`src/rtl/deserializer_pkg.sv`:
```
// Shared types and defaults for the serial-to-parallel frame receiver.
package deserializer_pkg;

  typedef enum logic {
    IDLE  = 1'b0,
    SHIFT = 1'b1
  } state_t;

  localparam int DEFAULT_WIDTH = 32;

endpackage

```
`src/rtl/deserializer.sv`:
```
// MSB-first frame deserializer with a one-deep output holding register,
// a self-test signature compare, and overflow/abort reporting.
module deserializer
  import deserializer_pkg::*;
#(
  parameter int WIDTH = DEFAULT_WIDTH
) (
  input  logic             clk,
  input  logic             rst,
  input  logic             start,
  input  logic             serial_in,
  input  logic             data_ready,
  input  logic [WIDTH-1:0] exp_data,
  output logic [WIDTH-1:0] data_out,
  output logic             data_valid,
  output logic             match,
  output logic             overflow,
  output logic             frame_err,
  output logic             busy
);

  localparam int CW = $clog2(WIDTH);

  if (WIDTH < 2) begin : g_bad_width
    $error("deserializer: WIDTH must be at least 2");
  end

  state_t           state;
  logic [CW-1:0]    cnt;
  // Only WIDTH-1 bits are stored: the final bit is taken straight from
  // serial_in on the completing edge.
  logic [WIDTH-2:0] sreg;
  logic [WIDTH-1:0] word;
  logic             done;

  assign word = {sreg, serial_in};
  assign done = (state == SHIFT) && !start && (cnt == '0);

  always_ff @(posedge clk or posedge rst) begin
    if (rst) begin
      state      <= IDLE;
      cnt        <= '0;
      sreg       <= '0;
      data_out   <= '0;
      data_valid <= 1'b0;
      match      <= 1'b0;
      overflow   <= 1'b0;
      frame_err  <= 1'b0;
      busy       <= 1'b0;
    end else begin
      frame_err <= 1'b0;

      case (state)
        IDLE: begin
          if (start) begin
            state <= SHIFT;
            busy  <= 1'b1;
            sreg  <= (WIDTH-1)'(serial_in);
            cnt   <= CW'(WIDTH - 2);
          end
        end
        SHIFT: begin
          // A strobe mid-frame wins over completion, even on the bit-0 edge.
          if (start) begin
            frame_err <= 1'b1;
            sreg      <= (WIDTH-1)'(serial_in);
            cnt       <= CW'(WIDTH - 2);
          end else begin
            sreg <= word[WIDTH-2:0];
            cnt  <= cnt - 1'b1;
            if (cnt == '0) begin
              state <= IDLE;
              busy  <= 1'b0;
            end
          end
        end
        default: begin
          state <= IDLE;
          busy  <= 1'b0;
        end
      endcase

      if (done) begin
        if (!data_valid || data_ready) begin
          data_out   <= word;
          match      <= (word == exp_data);
          data_valid <= 1'b1;
        end else begin
          overflow <= 1'b1;
        end
      end else if (data_valid && data_ready) begin
        data_valid <= 1'b0;
      end
    end
  end

endmodule

```
`config.mk`:
```
export PLATFORM = ihp-sg13g2
export DESIGN_NAME = deserializer
export DESIGN_NICKNAME = d
export VERILOG_FILES = /design/src/rtl/deserializer_pkg.sv /design/src/rtl/deserializer.sv
export SDC_FILE = /design/constraint.sdc
export NUM_CORES = 1
export LEC_CHECK = 0
export BUFFER_PORTS_ARGS = -buffer_cell sg13g2_buf_2
export CAP_MARGIN = 20
export CORE_MARGIN = 17
export CORE_UTILIZATION = 60
export CTS_BUF_LIST = sg13g2_buf_2
export CTS_CLUSTER_DIAMETER = 40
export CTS_CLUSTER_SIZE = 6
export DETAILED_ROUTE_END_ITERATION = 8
export HOLD_SLACK_MARGIN = 0.15
export MAX_ROUTING_LAYER = Metal4
export PLACE_DENSITY = 0.88
export SKIP_CTS_REPAIR_TIMING = 1
export SYNTH_ARGS = -nofsm -noshare
export SYNTH_HDL_FRONTEND = slang
export SYNTH_SLANG_ARGS = --single-unit
```
`constraint.sdc`:
```
create_clock -name clk -period 5.08 [get_ports clk]
set_input_delay 0.508 -clock clk [delete_from_list [all_inputs] [get_ports clk]]
set_output_delay 0.508 -clock clk [all_outputs]
set_load 0.01 [all_outputs]
```
==> flow_summary.ini, run 1 <==
[timing]
finalSetupTns_ns = 0
max_slew_margin = 0.888
rsz0062_at_grt = false
worst_hold_slack_ns = 0.306
fmax_mhz = 695
period_share = 0.283
drv_fanout = 1
setup_violations = 0
final_max_slew_viol_count = 0
fin_crit_ns = 1.44
finalHoldViolations = 0
tightestPinTransition_ns = 0.280
fin_skew_ns = 0.00793

[drt]
drt_iter0_drc = 136
firstDrtPassIters = 4
via_per_inst = 5.81
post-route-drc-count = 0
drt_wl_total_um = 10400
routedWlPerCell_um = 26.2
ant_nets = 0
via_count = 2305

[clock_network]
htreeDepth = 4
cts-root-buf = buf_2
cts_num_sinks = 74
cts_buffer_depth = 2
numCtsBuffers = 17
cts.reportedPaths.clkPinSlew_ns = 0.06
clk_latency_ns = 0.32
cts_tree = built

[setup_path]
crit_chain = nor4_2 > nand3_1 > nand2b_1 > buf_1 > buf_1 > mux2_1
critPathTopFamily = simple AND/OR/NAND/NOR gates
worstSetupStartpointType = flip-flop
path_buf_inv = 2
arrival_ns = 1.63
max_stage_delay_ns = 0.21
crit_top_cell = buf_1
crit_required_ns = 5.27
slowest_stage = dfrbpq_1
critPathMaxFanout = 8
endpoint_kind = flip-flop
critPathKind = reg2reg

[floorplanning]
taps = 0
coreArea_um2 = 9860
die_area_um2 = 18200
row_count = 26
initial_core_util = 0.619
io_pins = 74
dieWidth_um = 135
die_y_um = 135

[run_status]
status = finished, violations left
failed_checks = max-fanout violations

[global_routing]
grt_max_degree = 17
grt.total_usage = 0.115
overflow = 0
grt_pass1_vias = 2436
grt_pass1_wl_um = 16400
antenna_found_initial = 0

[yosys]
synth_top_area_frac = 0.594
synth.distinct_cells = 22
syn_area_um2 = 6100
yosys.area.top_type = dfrbpq_1
synth_area_leaders = dfrbpq_1, mux2_1, xor2_1
synth_most_common_cell = dfrbpq_1
syn_area_per_cell_um2 = 21.4
synthCells = 285
ys_seq_area_frac = 0.594
syn_nets = 322
synth_flop_cell = dfrbpq_1
yosys-top-cells-count = dfrbpq_1, nand2b_1, xor2_1, nand2_1, a21oi_1
yosysWarnings = 1
ys_ff_latch = 74

[place]
dpl.hpwl_um = 8270
port_buffers = 73
place.gp.congestion = 0.644

[run]
maxCapViolCount = 0

[power]
p_leak_nw = 226
peakVddDrop_uv = 2240
power.density_nw_per_um2 = 146

[layout]
fillers = 434
drive_gt1_frac = 0.237
diodes = 0
syn_to_final_growth_pct = 13.7
nets = 430

[hold_path]
hold_path_class = reg2reg
[where the power goes]
part / switching (W) / internal (W)
Combinational: 0.0000203 / 0.0000173
Sequential: 0.00000346 / 0.000781
Clock: 0.000123 / 0.0000685
[final cells by class]
cell class	count	area, um2	share of cell area
Timing Repair Buffer	104	887	0.128
Multi-Input combinational cell	194	2230	0.321
Inverter	2	10.9	0.00157
Sequential cell	74	3630	0.522
Clock buffer	17	154	0.0222
Clock inverter	6	32.7	0.00471
[tightest hold or removal path, cell delays in order (launching register included)]
cell      delay, ns
dfrbpq_1       0.19
inv_1          0.03
o21ai_1        0.05
[state kept, by name, summed over array words and instances (netlist names)]
signal / count
state: 1
data_valid: 1
busy: 1
data_out: 32
sreg: 31
cnt: 5
overflow: 1
match: 1
frame_err: 1
[cell families (layout without fill, tap and decap cells)]
kind of cell              after synthesis  in the layout  synth area share
muxes                                  33             33            0.0990
xor gates and xnor gates               34             34            0.0809
buffers and inverters                  17            129            0.0410
DFF                                    74             74             0.594
AOI/OAI and AO/OA                      35             35            0.0526
and+or+nand+nor                        92             92             0.133
[cells in the final DEF (no fill, tap or decap), drive strengths merged]
cell type | Yosys | final
nor3 | 1 | 1
nand3b | 2 | 2
xor2 | 34 | 34
and2 | 2 | 2
nand4 | 2 | 2
buf | 15 | 121
dfrbpq | 74 | 74
or3 | 1 | 1
mux2 | 33 | 33
a21oi | 31 | 31
nor2 | 4 | 4
inv | 2 | 8
nand2 | 33 | 33
nand3 | 1 | 1
nor4 | 9 | 9
a21o | 1 | 1
nand2b | 37 | 37
o21ai | 3 | 3
[stage by stage]
step | setup slack, ns | total power (W) | area (um2) | utilization | std cells
6_report | 3.64 | 0.00101 | 6940 | 0.704 | 397
5_1_grt | 3.48 | 0.00104 | 6940 | 0.704 | 397
4_1_cts | 3.63 | 0.00102 | 6940 | 0.704 | 397
3_5_place_dp | 3.43 | 0.000835 | 6750 | 0.685 | 374
3_3_place_gp | 3.46 | 0.000834 | 6750 | 0.685 | 374
2_1_floorplan | 3.08 | 0.000817 | 6100 | - | 285
[path summary, 6_finish.rpt]
| kind | startpoint | to | slack, ns | cells after the start |
|---|---|---|---|---|
| min in group asynchronous | rst | state | 0.53 | 2 |
| min reg2reg | overflow | overflow | 0.31 | 2 |
| max reg2reg | cnt[0] | data_out[17] | 3.64 | 6 |
| max in group asynchronous | rst | data_out[17] | 3.81 | 5 |
| max | cnt[0] | data_out[17] | 3.64 | 6 |
| min | overflow | overflow | 0.31 | 2 |
[per-layer routing]
metal   up-vias  GRT usage  routed length, um
Metal3       57      0.122               4380
Metal1     1231          -                  -
Metal2     1017      0.218               5730
Metal5        -          -                  0
Metal4        0    0.00468                314
Note: power is estimated with default switching activity, not from simulation.
==> run 2, diff against run 1 <==
- ABC_AREA: default -> 1
- CORE_UTILIZATION: 60 -> 56
- PLACE_DENSITY: 0.88 -> 0.83
- clock period: 5.08 -> 1.5 ns (I/O delays scaled with it)
==> flow_summary.ini, run 2 <==
[run_status]
status = finished, violations left
failed_checks = max-fanout violations

[layout]
fillers = 544
nets = 502
multi_input_area_um2 = 2070
final_cell_mix = buf_2, dfrbpq_1, nand2_1
utilization = 0.663
syn_to_final_growth_pct = 14.2
largest_register = data_out
drive_gt1_frac = 0.260
largest_reg_flops = 32
diodes = 0
regArea_um2 = 3630
final_area_um2 = 7110
top_regs = data_out x32, sreg x31, cnt x5
layout_commonest_cell = buf_2

[yosys]
syn_nets = 387
synth-simple-area-share = 0.152
synth_comb_area_leader = simple AND/OR/NAND/NOR gates
synthCells = 350
syn_area_um2 = 6230
synth_flop_cell = dfrbpq_1
synth_area_leaders = dfrbpq_1, xnor2_1, nand2_1
synth_compound_area_frac = 0.106
yosysWarnings = 1
synth.distinct_cells = 17
yosys-top-cells-count = dfrbpq_1, nand2_1, inv_1, nor2_1, o21ai_1
synth_most_common_cell = dfrbpq_1
synth.mux.area_fraction = 0
ys_ff_latch = 74
ys_seq_area_frac = 0.582
syn_area_per_cell_um2 = 17.8
synth_xor_xnor_area_share = 0.0746
yosys.area.top_type = dfrbpq_1
synth_top_area_frac = 0.582

[drt]
via_per_inst = 5.46
firstDrtPassIters = 4
drt_wl_total_um = 11000
ant_nets = 0
drt_iter0_drc = 187
routedWlPerCell_um = 23.5
post-route-drc-count = 0
via_count = 2562

[floorplanning]
taps = 0
initial_core_util = 0.580
dieWidth_um = 139
row_count = 27
io_pins = 74
coreArea_um2 = 10700
die_y_um = 139
die_area_um2 = 19400

[timing]
rsz0062_at_grt = false
max_slew_margin = 0.870
fin_skew_ns = 0.0101
setup_violations = 0
finalSetupTns_ns = 0
fmax_mhz = 788
worst_slack_ns = 0.231
final_max_slew_viol_count = 0
period_share = 0.846
fin_crit_ns = 1.27
tightestPinTransition_ns = 0.327
finalHoldViolations = 0
drv_fanout = 1
worst_hold_slack_ns = 0.213

[setup_path]
endpoint_kind = flip-flop
crit_start = cnt[0]
arrival_ns = 1.47
critPathMaxFanout = 8
r2r-end = data_out[7]
ff2ff_setup_slack_ns = 0.23
critical_path.endpoint = data_out[7]
crit_required_ns = 1.70
reg2reg_depth = 8
critPathKind = reg2reg
r2r-start = cnt[0]
worstSetupStartpointType = flip-flop

[clock_network]
cts-root-buf = buf_2
cts_tree = built
cts_num_sinks = 74
cts.reportedPaths.clkPinSlew_ns = 0.06
clk_latency_ns = 0.33
cts_buffer_depth = 2
htreeDepth = 4
numCtsBuffers = 17

[power]
peakVddDrop_uv = 13900
p_leak_nw = 262
power.density_nw_per_um2 = 482

[place]
port_buffers = 73
place.gp.congestion = 0.639
dpl.hpwl_um = 8730
pre_cts_slack_ns = 0.259
place_area_um2 = 6860

[global_routing]
grt_pass1_wl_um = 17600
antenna_found_initial = 0
grt_max_degree = 17
grt.total_usage = 0.113
overflow = 0
grt_pass1_vias = 2690

[hold_path]
hold_path_class = in2reg

[run]
maxCapViolCount = 0
==> run 2: cell count changes after synthesis, sizes merged, moves of 5 or more <==
cell,change
nor2,+44
inv,+40
xor2,-34
mux2,-33
nand2b,-33
o21ai,+32
xnor2,+32
nand2,+28
nor4,-9
nand3,+5
==> run 2: how the worst min path moves through the flow <==
stage	start	endpoint	slack [ns]	depth (start not counted)
5_1_grt	exp_data[15]	match	0.20	8
6_report	exp_data[1]	match	0.21	8
3_5_place_dp	overflow	overflow	0.28	1
3_3_place_gp	state	frame_err	0.26	2
4_1_cts	start	frame_err	-0.009	3
2_1_floorplan	start	frame_err	0.23	2
==> run 2: critical path, stage by stage, from the launching register on <==
cell	delay, ns
dfrbpq_1	0.22
inv_1	0.04
nand3_1	0.12
nor2_2	0.08
and3_1	0.23
buf_2	0.16
buf_1	0.17
nor2_1	0.07
a21oi_1	0.07
==> run 2: kinds of logic after synthesis <==
group | count (synthesis)
xor gates and xnor gates | 32
AOI/OAI and AO/OA | 67
DFF | 74
buffers and inverters | 56
and+or+nand+nor | 121
==> run 2: area by class of cell <==
class                      count  area share
clock inverter                 6     0.00459
clock buffer                  17      0.0217
timing repair buffer         110       0.140
inverter                      42      0.0326
multi-input combinational    220       0.292
sequential                    74       0.510
==> run 2: metal layers <==
layer	vias up	routed length [um]	track usage
Metal5	-	0	-
Metal4	0	122	0
Metal3	35	4730	0.120
Metal2	1137	6190	0.217
Metal1	1390	-	-
==> run 2: report_power, final <==
part	switching, W	internal, W
Clock	0.000410	0.000232
Combinational	0.0000744	0.0000638
Sequential	0.00000731	0.00264
Total	0.000491	0.00294
==> run 2: metrics by stage <==
step / instances / total power, W
2_1_floorplan: 350 / 0.00276
3_3_place_gp: 442 / 0.00282
3_5_place_dp: 442 / 0.00283
4_1_cts: 465 / 0.00344
5_1_grt: 469 / 0.00353
6_report: 469 / 0.00343
==> run 3, diff against run 2 <==
- clock period: 1.5 -> 1.2 ns (I/O delays scaled with it)
==> flow_summary.ini, run 3 (synthesized netlist as in run 2, its figures left out) <==
[drt]
drt_wl_total_um = 10900
ant_nets = 0
routedWlPerCell_um = 22.7
drt_iter0_drc = 169
via_count = 2571
post-route-drc-count = 0
firstDrtPassIters = 7
via_per_inst = 5.36

[floorplanning]
row_count = 27
die_y_um = 139
taps = 0
dieWidth_um = 139
initial_core_util = 0.580
die_area_um2 = 19400
coreArea_um2 = 10700
io_pins = 74

[place]
dpl.hpwl_um = 8600
place_inst = 452
place.gp.congestion = 0.641
pre_cts_slack_ns = 0.0854
port_buffers = 73

[clock_network]
clk_latency_ns = 0.33
cts-root-buf = buf_2
numCtsBuffers = 17
cts_tree = built
cts_num_sinks = 74
htreeDepth = 4
cts_buffer_depth = 2
cts.reportedPaths.clkPinSlew_ns = 0.06

[power]
power.density_nw_per_um2 = 594
p_leak_nw = 250
peakVddDrop_uv = 7350

[timing]
finalHoldViolations = 0
fmax_mhz = 914
worst_slack_ns = 0.105
fin_skew_ns = 0.00714
final_max_slew_viol_count = 0
rsz0062_at_grt = false
period_share = 0.912
drv_fanout = 1
finalSetupTns_ns = 0
max_slew_margin = 0.871
fin_crit_ns = 1.09
setup_violations = 0
tightestPinTransition_ns = 0.323

[layout]
nets = 513
top_regs = data_out x32, sreg x31, cnt x5
fillers = 557
final_cell_mix = buf_2, dfrbpq_1, nand2_1
layout_commonest_cell = buf_2
largest_register = data_out
fin_cells = 480
syn_to_final_growth_pct = 16.1
largest_reg_flops = 32
diodes = 0
drive_gt1_frac = 0.263

[global_routing]
grt_pass1_vias = 2715
grt_pass1_wl_um = 17200
grt_max_degree = 17
antenna_found_initial = 0
grt.total_usage = 0.111
overflow = 0

[setup_path]
crit_top_cell = nor2_2
critPathMaxFanout = 6
critPathTopFamily = simple AND/OR/NAND/NOR gates
path_buf_inv = 3
crit_required_ns = 1.41
arrival_ns = 1.30
worstSetupPathDepth = 8
crit_chain = inv_1 > nand3_1 > nor2_2 > and3_2 > buf_4 > buf_1 > nor2_2 > a21oi_2
endpoint_kind = flip-flop
critPathKind = reg2reg
slowest_stage = dfrbpq_1
reg2reg_depth = 8
worstSetupStartpointType = flip-flop
max_stage_delay_ns = 0.22

[run_status]
failed_checks = max-fanout violations
status = finished, violations left

[run]
maxCapViolCount = 0

[hold_path]
hold_depth = 8
hold_path_class = in2reg
==> run 3: cell count changes in the layout (fill, tap and decap cells not counted), sizes merged <==
cell,delta
buf,+10
dlygate4sd3,+1
==> run 3: area by class of cell <==
cell class / count / area (um2) / share of cell area
sequential: 74 / 3630 / 0.501
multi-input combinational: 220 / 2070 / 0.287
timing repair buffer: 121 / 1110 / 0.154
inverter: 42 / 232 / 0.0321
clock buffer: 17 / 154 / 0.0213
clock inverter: 6 / 32.7 / 0.00452
==> run 3: final timing paths <==
kind / start / to / slack, ns
hold / removal: exp_data[14] / match / 0.18
max in group asynchronous: rst / data_out[10] / 0.39
setup reg to reg: cnt[0] / data_out[1] / 0.11
min in group asynchronous: rst / busy / 0.40
hold reg to reg: state / frame_err / 0.29
setup / recovery: cnt[0] / data_out[1] / 0.11
==> run 3: per-stage QoR <==
| step | total power, W | area, um2 | hold WS, ns | util |
|---|---|---|---|---|
| global route | 0.00442 | 7230 | 0.169 | 0.674 |
| finish | 0.00429 | 7230 | 0.182 | 0.674 |
| global placement | 0.00353 | 6940 | 0.271 | 0.647 |
| detailed placement | 0.00354 | 6940 | 0.274 | 0.647 |
| floorplan | 0.00345 | 6230 | 0.203 | - |
| CTS | 0.00430 | 7130 | -0.0339 | 0.665 |
==> run 3: metal layers <==
metal / GRT usage / up-vias / routed length, um
Metal1: - / 1408 / -
Metal5: - / - / 0
Metal3: 0.125 / 45 / 4780
Metal2: 0.203 / 1118 / 5980
Metal4: 0 / 0 / 144
==> run 3: report_power, final <==
part	internal [W]	switching, W
logic	0.0000841	0.0000927
clock network	0.000290	0.000513
registers	0.00330	0.00000895
total	0.00368	0.000615
==> run 3: worst register-to-register path, delay by kind of cell (launching register included) <==
family | cells | stage delay (ns)
buf+inv | 3 | 0.31
flops | 1 | 0.22
compound gates | 1 | 0.06
simple gates | 4 | 0.41
